File: config.mk
export PLATFORM = asap7
export DESIGN_NAME = paicore_send_xc_mc
export DESIGN_NICKNAME = d
export VERILOG_FILES = /design/src/rtl/paicore_send_xc_mc.sv
export SDC_FILE = /design/constraint.sdc
export NUM_CORES = 2
export LEC_CHECK = 0
export BUFFER_PORTS_ARGS = -buffer_cell BUFx2_ASAP7_75t_R
export CORE_MARGIN = 1
export CORE_UTILIZATION = 35
export CORNER = BC
export CTS_CLUSTER_DIAMETER = 15
export DETAILED_ROUTE_END_ITERATION = 16
export PLACE_DENSITY = 0.54
export REMOVE_ABC_BUFFERS = 1
export SYNTH_ARGS = -nofsm -noshare
export SYNTH_HDL_FRONTEND = slang
export SYNTH_SLANG_ARGS = --single-unit
File: constraint.sdc
# times in ps, capacitances in fF
create_clock -name s_axis_aclk -period 430 [get_ports s_axis_aclk]
set_input_delay 86 -clock s_axis_aclk [delete_from_list [all_inputs] [get_ports s_axis_aclk]]
set_output_delay 86 -clock s_axis_aclk [all_outputs]
set_load 3 [all_outputs]
File: src/rtl/paicore_send_xc_mc.sv
`timescale 1ns/1ps
// -----------------------------------------------------------------------------
// paicore_send_xc_mc
// Multi-channel PAICORE sender. Accepts AXIS beats of DATA_WIDTH bits, counts
// them against a programmed length and splits each beat into 32-bit words.
// Words are steered round-robin (one whole beat per masked channel) or
// broadcast to every masked channel. Each channel owns a word FIFO feeding a
// 4-phase request/acknowledge link. Completion is reported once every masked
// link has drained.
//
// Ports:
//   s_axis_aclk / s_axis_aresetn : clock, asynchronous active-low reset
//   start, mode, chan_mask,
//   send_len                     : transfer setup, latched on start in IDLE
//   s_axis_t*                    : AXI-Stream input
//   acknowledge / request / dout : per-channel handshake links (32b each)
//   busy                         : RUN, DRAIN or DONE
//   o_tx_done                    : one-cycle completion pulse
//   o_early_last                 : sticky, tlast arrived before send_len beats
// -----------------------------------------------------------------------------
module paicore_send_xc_mc #(
   parameter int Channel    = 4,
   parameter int DATA_WIDTH = 64,
   parameter int FIFO_DEPTH = 16
) (
   input  logic                    s_axis_aclk,
   input  logic                    s_axis_aresetn,
   input  logic                    start,
   input  logic                    mode,
   input  logic [Channel-1:0]      chan_mask,
   input  logic [31:0]             send_len,
   output logic                    s_axis_tready,
   input  logic [DATA_WIDTH-1:0]   s_axis_tdata,
   input  logic                    s_axis_tlast,
   input  logic                    s_axis_tvalid,
   input  logic [Channel-1:0]      acknowledge,
   output logic [Channel*32-1:0]   dout,
   output logic [Channel-1:0]      request,
   output logic                    busy,
   output logic                    o_tx_done,
   output logic                    o_early_last
);

   localparam int WORDS = DATA_WIDTH / 32;
   localparam int AW    = $clog2(FIFO_DEPTH);
   localparam int CW    = AW + 1;
   localparam int PW    = (Channel > 1) ? $clog2(Channel) : 1;

   typedef enum logic [1:0] {S_IDLE, S_RUN, S_DRAIN, S_DONE} state_t;
   typedef enum logic [1:0] {L_IDLE, L_REQ, L_ACKLO}         lstate_t;

   state_t                r_state, w_nstate;
   logic [31:0]           r_len, r_beat_cnt;
   logic                  r_mode, r_early_last, r_tx_done;
   logic [Channel-1:0]    r_mask;
   logic [PW-1:0]         r_ptr;

   logic [31:0]           r_mem  [Channel][2**AW];
   logic [AW-1:0]         r_wptr [Channel];
   logic [AW-1:0]         r_rptr [Channel];
   logic [CW-1:0]         r_cnt  [Channel];
   lstate_t               r_lst  [Channel];
   lstate_t               w_lnext[Channel];
   logic [Channel*32-1:0] r_dout;
   logic [Channel-1:0]    r_req;

   logic [PW-1:0]         w_tgt, w_nptr;
   logic                  w_tgt_ok, w_nxt_ok, w_ready, w_acc, w_early, w_all_idle;
   logic [Channel-1:0]    w_room, w_we, w_pop, w_load;
   logic [32:0]           w_cnt_inc;
   int                    w_idx;

   // Round-robin target: first masked channel at or after the pointer, and the
   // masked channel following that target for the pointer update.
   always_comb begin
      w_tgt    = '0;
      w_tgt_ok = 1'b0;
      w_nptr   = r_ptr;
      w_nxt_ok = 1'b0;
      w_idx    = 0;
      for (int k = 0; k < Channel; k++) begin
         w_idx = int'(r_ptr) + k;
         if (w_idx >= Channel) w_idx = w_idx - Channel;
         if (!w_tgt_ok && r_mask[w_idx[PW-1:0]]) begin
            w_tgt    = w_idx[PW-1:0];
            w_tgt_ok = 1'b1;
         end
      end
      for (int k = 1; k <= Channel; k++) begin
         w_idx = int'(w_tgt) + k;
         if (w_idx >= Channel) w_idx = w_idx - Channel;
         if (!w_nxt_ok && r_mask[w_idx[PW-1:0]]) begin
            w_nptr   = w_idx[PW-1:0];
            w_nxt_ok = 1'b1;
         end
      end
   end

   // FIFO room, write enables and link next-state
   always_comb begin
      w_room     = '0;
      w_we       = '0;
      w_pop      = '0;
      w_load     = '0;
      w_all_idle = 1'b1;
      for (int c = 0; c < Channel; c++) begin
         w_room[c] = (r_cnt[c] <= CW'(FIFO_DEPTH - WORDS));
      end
      w_ready = (r_state == S_RUN) &&
                (r_mode ? (&(w_room | ~r_mask)) : (w_tgt_ok && w_room[w_tgt]));
      w_acc   = w_ready && s_axis_tvalid;
      for (int c = 0; c < Channel; c++) begin
         w_we[c]    = w_acc && (r_mode ? r_mask[c] : (w_tgt == PW'(c)));
         w_lnext[c] = r_lst[c];
         case (r_lst[c])
            L_IDLE:  if (r_cnt[c] != '0) begin
                        w_lnext[c] = L_REQ;
                        w_load[c]  = 1'b1;
                     end
            L_REQ:   if (acknowledge[c]) begin
                        w_lnext[c] = L_ACKLO;
                        w_pop[c]   = 1'b1;
                     end
            L_ACKLO: if (!acknowledge[c]) w_lnext[c] = L_IDLE;
            default: w_lnext[c] = L_IDLE;
         endcase
         if (r_mask[c] && ((r_cnt[c] != '0) || (r_lst[c] != L_IDLE))) w_all_idle = 1'b0;
      end
   end

   // 33-bit increment keeps send_len=32'hFFFFFFFF from wrapping before compare.
   assign w_cnt_inc = {1'b0, r_beat_cnt} + 33'd1;
   assign w_early   = w_acc && s_axis_tlast && (w_cnt_inc < {1'b0, r_len});

   // Top FSM next state
   always_comb begin
      w_nstate = r_state;
      case (r_state)
         S_IDLE:  if (start) w_nstate = ((send_len == 32'd0) || (chan_mask == '0)) ? S_DONE : S_RUN;
         S_RUN:   if (w_acc && ((w_cnt_inc == {1'b0, r_len}) || w_early)) w_nstate = S_DRAIN;
         S_DRAIN: if (w_all_idle) w_nstate = S_DONE;
         S_DONE:  w_nstate = S_IDLE;
         default: w_nstate = S_IDLE;
      endcase
   end

   always_ff @(posedge s_axis_aclk or negedge s_axis_aresetn) begin
      if (!s_axis_aresetn) begin
         r_state      <= S_IDLE;
         r_len        <= '0;
         r_beat_cnt   <= '0;
         r_mode       <= 1'b0;
         r_mask       <= '0;
         r_ptr        <= '0;
         r_early_last <= 1'b0;
         r_tx_done    <= 1'b0;
      end else begin
         r_state   <= w_nstate;
         r_tx_done <= (r_state == S_DONE);
         if ((r_state == S_IDLE) && start) begin
            r_len        <= send_len;
            r_mode       <= mode;
            r_mask       <= chan_mask;
            r_beat_cnt   <= '0;
            r_ptr        <= '0;
            r_early_last <= 1'b0;
         end
         if (w_acc) begin
            r_beat_cnt <= w_cnt_inc[31:0];
            if (!r_mode) r_ptr <= w_nptr;
         end
         if (w_early) r_early_last <= 1'b1;
      end
   end

   // FIFO storage carries no reset; emptiness is tracked by the counters.
   always_ff @(posedge s_axis_aclk) begin
      for (int c = 0; c < Channel; c++) begin
         for (int w = 0; w < WORDS; w++) begin
            if (w_we[c]) r_mem[c][r_wptr[c] + AW'(w)] <= s_axis_tdata[32*w +: 32];
         end
      end
   end

   always_ff @(posedge s_axis_aclk or negedge s_axis_aresetn) begin
      if (!s_axis_aresetn) begin
         for (int c = 0; c < Channel; c++) begin
            r_wptr[c] <= '0;
            r_rptr[c] <= '0;
            r_cnt[c]  <= '0;
            r_lst[c]  <= L_IDLE;
         end
         r_dout <= '0;
         r_req  <= '0;
      end else begin
         for (int c = 0; c < Channel; c++) begin
            if (w_we[c])  r_wptr[c] <= r_wptr[c] + AW'(WORDS);
            if (w_pop[c]) r_rptr[c] <= r_rptr[c] + AW'(1);
            r_cnt[c] <= r_cnt[c] + (w_we[c] ? CW'(WORDS) : CW'(0)) - (w_pop[c] ? CW'(1) : CW'(0));
            r_lst[c] <= w_lnext[c];
            // dout is only loaded when a new word is presented, so it holds
            // its last value after request falls.
            if (w_load[c]) begin
               r_dout[32*c +: 32] <= r_mem[c][r_rptr[c]];
               r_req[c]           <= 1'b1;
            end
            if (w_pop[c]) r_req[c] <= 1'b0;
         end
      end
   end

   assign s_axis_tready = w_ready;
   assign dout          = r_dout;
   assign request       = r_req;
   assign busy          = (r_state != S_IDLE);
   assign o_tx_done     = r_tx_done;
   assign o_early_last  = r_early_last;

endmodule
==> results.md <==
Run status:
- The run finished with clean final reports.

Detailed routing:
- The detailed router used layers up to and including M5.
- The average vias per placed instance is 7.90.
- Wires add up to 38500 µm.
- The number of remaining DRC errors is 0.
- The detailed-router iteration count before antenna repair is 5.
- Across all layers, the routed design uses 106k vias.
- After detailed routing, the average wire length per cell comes to 2.88 µm.
- The M2 layer wirelength in the final routing is 17400 µm.
- In the detailed route, the total length drawn on M3 is 17900 µm.
- The routed length on M4 is 2450 µm.
- The DRC marker count from the first detailed-route iteration is 2346.
- In this run the remaining antenna-violating nets after routing total 0.

Placed design:
- The placed instances occupy a cell area of 1600 µm².
- Routability-driven placement finished with a final weighted congestion of 0.551.
- The number of I/O port buffers is 245.
- Detailed placement ended at an HPWL of 22800 µm.

Timing:
- Setup violations remaining at the end of the flow were counted as 0.
- The final count of hold timing violations is 0.
- The part of the cycle the worst path needs is 0.978.
- The total negative setup slack is 0 ps.
- The final critical delay including setup and external delays is 420 ps.
- For this run, the top clock speed supported by timing is 2.38 GHz.
- For the pin with the worst max-slew slack, the measured transition is 274 ps.
- The worst setup skew after layout is 11.2 ps.
- Setup repair after global routing left no endpoint under its margin.
- The worst slew margin relative to its limit is 0.143.
- The final number of max-transition violations is 0.

Global route:
- The maximum number of pins on one net before global-route repair is 132.
- The number of global-route vias before repair is 90.5k.
- The aggregate global routing overflow is 0.
- The first global-routing pass estimated 55600 µm of wire.
- The global-route usage over all layers is 0.0925.

Logic synthesis:
- The main flop type after synthesis is DFFHQNx1_ASAP7_75t_R.
- A synthesized cell averages 0.127 µm².
- By count the netlist is led by DFFHQNx1_ASAP7_75t_R, NAND2x1_ASAP7_75t_R, OA21x2_ASAP7_75t_R, AO21x1_ASAP7_75t_R, INVx1_ASAP7_75t_R.
- The number of distinct library cells after synthesis is 46.
- The cell area after synthesis is 1590 µm².
- The share of synthesized area in the top cell type comes to 0.376.
- For this run, the number of Yosys warnings is 1.
- After synthesis, the cell types taking the most area are DFFHQNx1_ASAP7_75t_R, NAND2x1_ASAP7_75t_R, OA21x2_ASAP7_75t_R.
- The post-synthesis sequential element count is 2311.
- The most common cell in the synthesized netlist is DFFHQNx1_ASAP7_75t_R.
- The fraction of registers with async set or reset after synthesis is 0.114.
- The biggest area consumer among synthesized cells is DFFHQNx1_ASAP7_75t_R.
- For this run, the register share of the synthesized area comes to 0.438.
- Synthesis produced 12.5k cells.

Clock network:
- The setup fix buffers added after clock tree synthesis is 0.
- Once the clock tree was built, the resizer swapped 0 gates to a different size.
- The root buffer cell chosen for the clock tree is BUFx16f_ASAP7_75t_R.
- The clock buffer count from CTS is 137.
- Clock-pin slew was measured on the worst setup and hold paths at 14 ps.
- The maximum number of buffers from clock root to sink is 4.
- TritonCTS built the clock tree.
- Counting every sink on the clock net gives 2311.
- In this run, post-CTS hold repair placed 84 buffers.
- The later-pin clock latency in the skew report is 101 ps.
- The clock tree synthesis step divided the H-tree into 4 levels.

Pwr:
- The power per standard cell area is 20400 nW/µm².
- The total leakage power is 1140 nW.
- Across the VDD grid, the largest voltage drop is 9.11 mV.

Floorplan:
- 246 I/O pins were placed.
- The die boundary width is 69.4 µm.
- The die outline height is 69.4 µm.
- The total number of placement rows is 249.
- The region available for standard cell placement spans 4530 µm².
- The initial core utilization is 0.351.
- The die covers 4810 µm².

Worst hold path:
- The class of the worst hold path is in2reg.

Critical path:
- The largest fanout on the critical path is 54.
- At the worst endpoint, the arrival time is 512 ps.
- The type of the worst setup path is reg2reg.
- Data on the critical path is required at its endpoint by 522 ps.
- The startpoint type of the worst setup path is a flop.
- The kind of capture point of the worst setup path is a flop.

Final layout:
- The share of cells above drive strength 1 is 0.295.
- The antenna diode instance count is 0.
- For this run, the post-layout net count is 12.6k.
- The multi-input combinational cells in the finished layout cover a total of 759 µm².
- The finished cells cover 1680 µm².
- The layout has 21.7k filler cells.
- The total area of sequential cells is 697 µm².
- The area added between synthesis and finish is 5.67%.

Run:
- The tool flagged a number of max-cap violations equal to 0.
layout make-up:
type | instances | area share
Multi-Input combinational cell | 7969 | 0.452
Inverter | 1129 | 0.0295
Sequential cell | 2311 | 0.415
Tie cell | 263 | 0.00685
Clock inverter | 35 | 0.00316
Clock buffer | 209 | 0.0408
Timing Repair Buffer | 706 | 0.0397
Tap cell | 749 | 0.0130
where the power goes:
group / internal [mW] / switching, mW
clock network: 4.76 / 3.14
registers: 11.3 / 1.45
logic: 7.02 / 6.65
logic make-up after synthesis:
logic type      count (synthesis)  synth area share
compound gates               3711             0.238
other cells                     1         0.0000275
xor+xnor                       77           0.00778
simple gates                 4175             0.231
buf+inv                      2265            0.0841
fa+ha+maj                       6          0.000679
flops                        2311             0.438
path summary, 6_finish.rpt:
| check | from | depth (start not counted) | to | slack (ps) |
|---|---|---|---|---|
| max | r_mask[0]$_DFFE_PN0P_ | 11 | r_mem[1][159]$_DFFE_PP_ | 10 |
| min | send_len[3] | 4 | r_len[3]$_DFFE_PN0P_ | 25 |
| max reg2reg | r_mask[0]$_DFFE_PN0P_ | 11 | r_mem[1][159]$_DFFE_PP_ | 10 |
| min reg2reg | o_early_last$_DFFE_PN0P_ | 1 | o_early_last$_DFFE_PN0P_ | 39 |
| max in group asynchronous | s_axis_aresetn | 3 | dout[43]$_DFFE_PN0P_ | 290 |
| min in group asynchronous | s_axis_aresetn | 2 | r_mask[2]$_DFFE_PN0P_ | 29 |
registers in the layout, summed over array words and instances (netlist names), 2 cells and up:
| signal | flops |
|---|---|
| r_wptr | 12 |
| r_rptr | 16 |
| r_len | 32 |
| r_cnt | 20 |
| r_mem | 2048 |
| r_beat_cnt | 32 |
| r_mask | 4 |
| dout | 128 |
| r_ptr | 2 |
| request | 4 |
| r_state | 2 |
| r_lst | 8 |
critical path, stage by stage, from the launching register on:
cell                     delay, ps
DFFASRHQNx1_ASAP7_75t_R         55
INVx1_ASAP7_75t_R               22
AND3x2_ASAP7_75t_R              30
AO211x2_ASAP7_75t_R             23
AO221x1_ASAP7_75t_R             27
AND3x4_ASAP7_75t_R              26
OR2x2_ASAP7_75t_R               30
OA21x2_ASAP7_75t_R              33
AND4x2_ASAP7_75t_R              33
BUFx24_ASAP7_75t_R              21
NOR2x1_ASAP7_75t_R              19
AO21x1_ASAP7_75t_R              19
routing by layer:
metal,global-route usage,vias to the layer above
M5,0.0125,0
M7,0,-
M2,0.241,60700
M4,0.0130,430
M3,0.183,3762
M1,-,40800
M6,0,0
layout by cell type (no fill, tap or decap), types with 8 or more instances in the layout:
cell                        n
NOR2x1_ASAP7_75t_R       1062
BUFx3_ASAP7_75t_R         238
OA21x2_ASAP7_75t_R       1394
BUFx4f_ASAP7_75t_R         18
AND5x1_ASAP7_75t_R          8
AND2x2_ASAP7_75t_R        315
OA211x2_ASAP7_75t_R       903
DFFASRHQNx1_ASAP7_75t_R   263
XNOR2x2_ASAP7_75t_R        53
OR2x2_ASAP7_75t_R          26
AND4x2_ASAP7_75t_R         14
BUFx2_ASAP7_75t_R         357
NAND2x1_ASAP7_75t_R      1941
INVx1_ASAP7_75t_R        1123
XOR2x2_ASAP7_75t_R         23
BUFx12_ASAP7_75t_R         15
INVx3_ASAP7_75t_R          16
AO21x1_ASAP7_75t_R       1257
AO32x1_ASAP7_75t_R          8
AND3x1_ASAP7_75t_R        224
BUFx6f_ASAP7_75t_R        135
AOI21x1_ASAP7_75t_R        73
OAI21x1_ASAP7_75t_R        38
OR4x2_ASAP7_75t_R          16
OR3x1_ASAP7_75t_R         508
BUFx24_ASAP7_75t_R        130
OR5x1_ASAP7_75t_R          12
BUFx16f_ASAP7_75t_R        17
OR4x1_ASAP7_75t_R          26
TIEHIx1_ASAP7_75t_R       263
DFFHQNx1_ASAP7_75t_R     2048
through the flow:
| stage | hold slack, ps | total power [mW] | cells | utilization | setup slack, ps |
|---|---|---|---|---|---|
| global route | 12.5 | 35.4 | 13400 | 0.371 | 3.96 |
| CTS | 0.0845 | 34.4 | 13400 | 0.371 | 2.91 |
| floorplan | 37.3 | 24.2 | 11700 | - | -1414 |
| finish | 25.5 | 34.3 | 13400 | 0.371 | 9.62 |
| global placement | 38.9 | 26.6 | 13000 | 0.353 | 31.6 |
| detailed placement | 39.0 | 26.6 | 13000 | 0.353 | 28.1 |
Power figures use the tool's default switching activity.
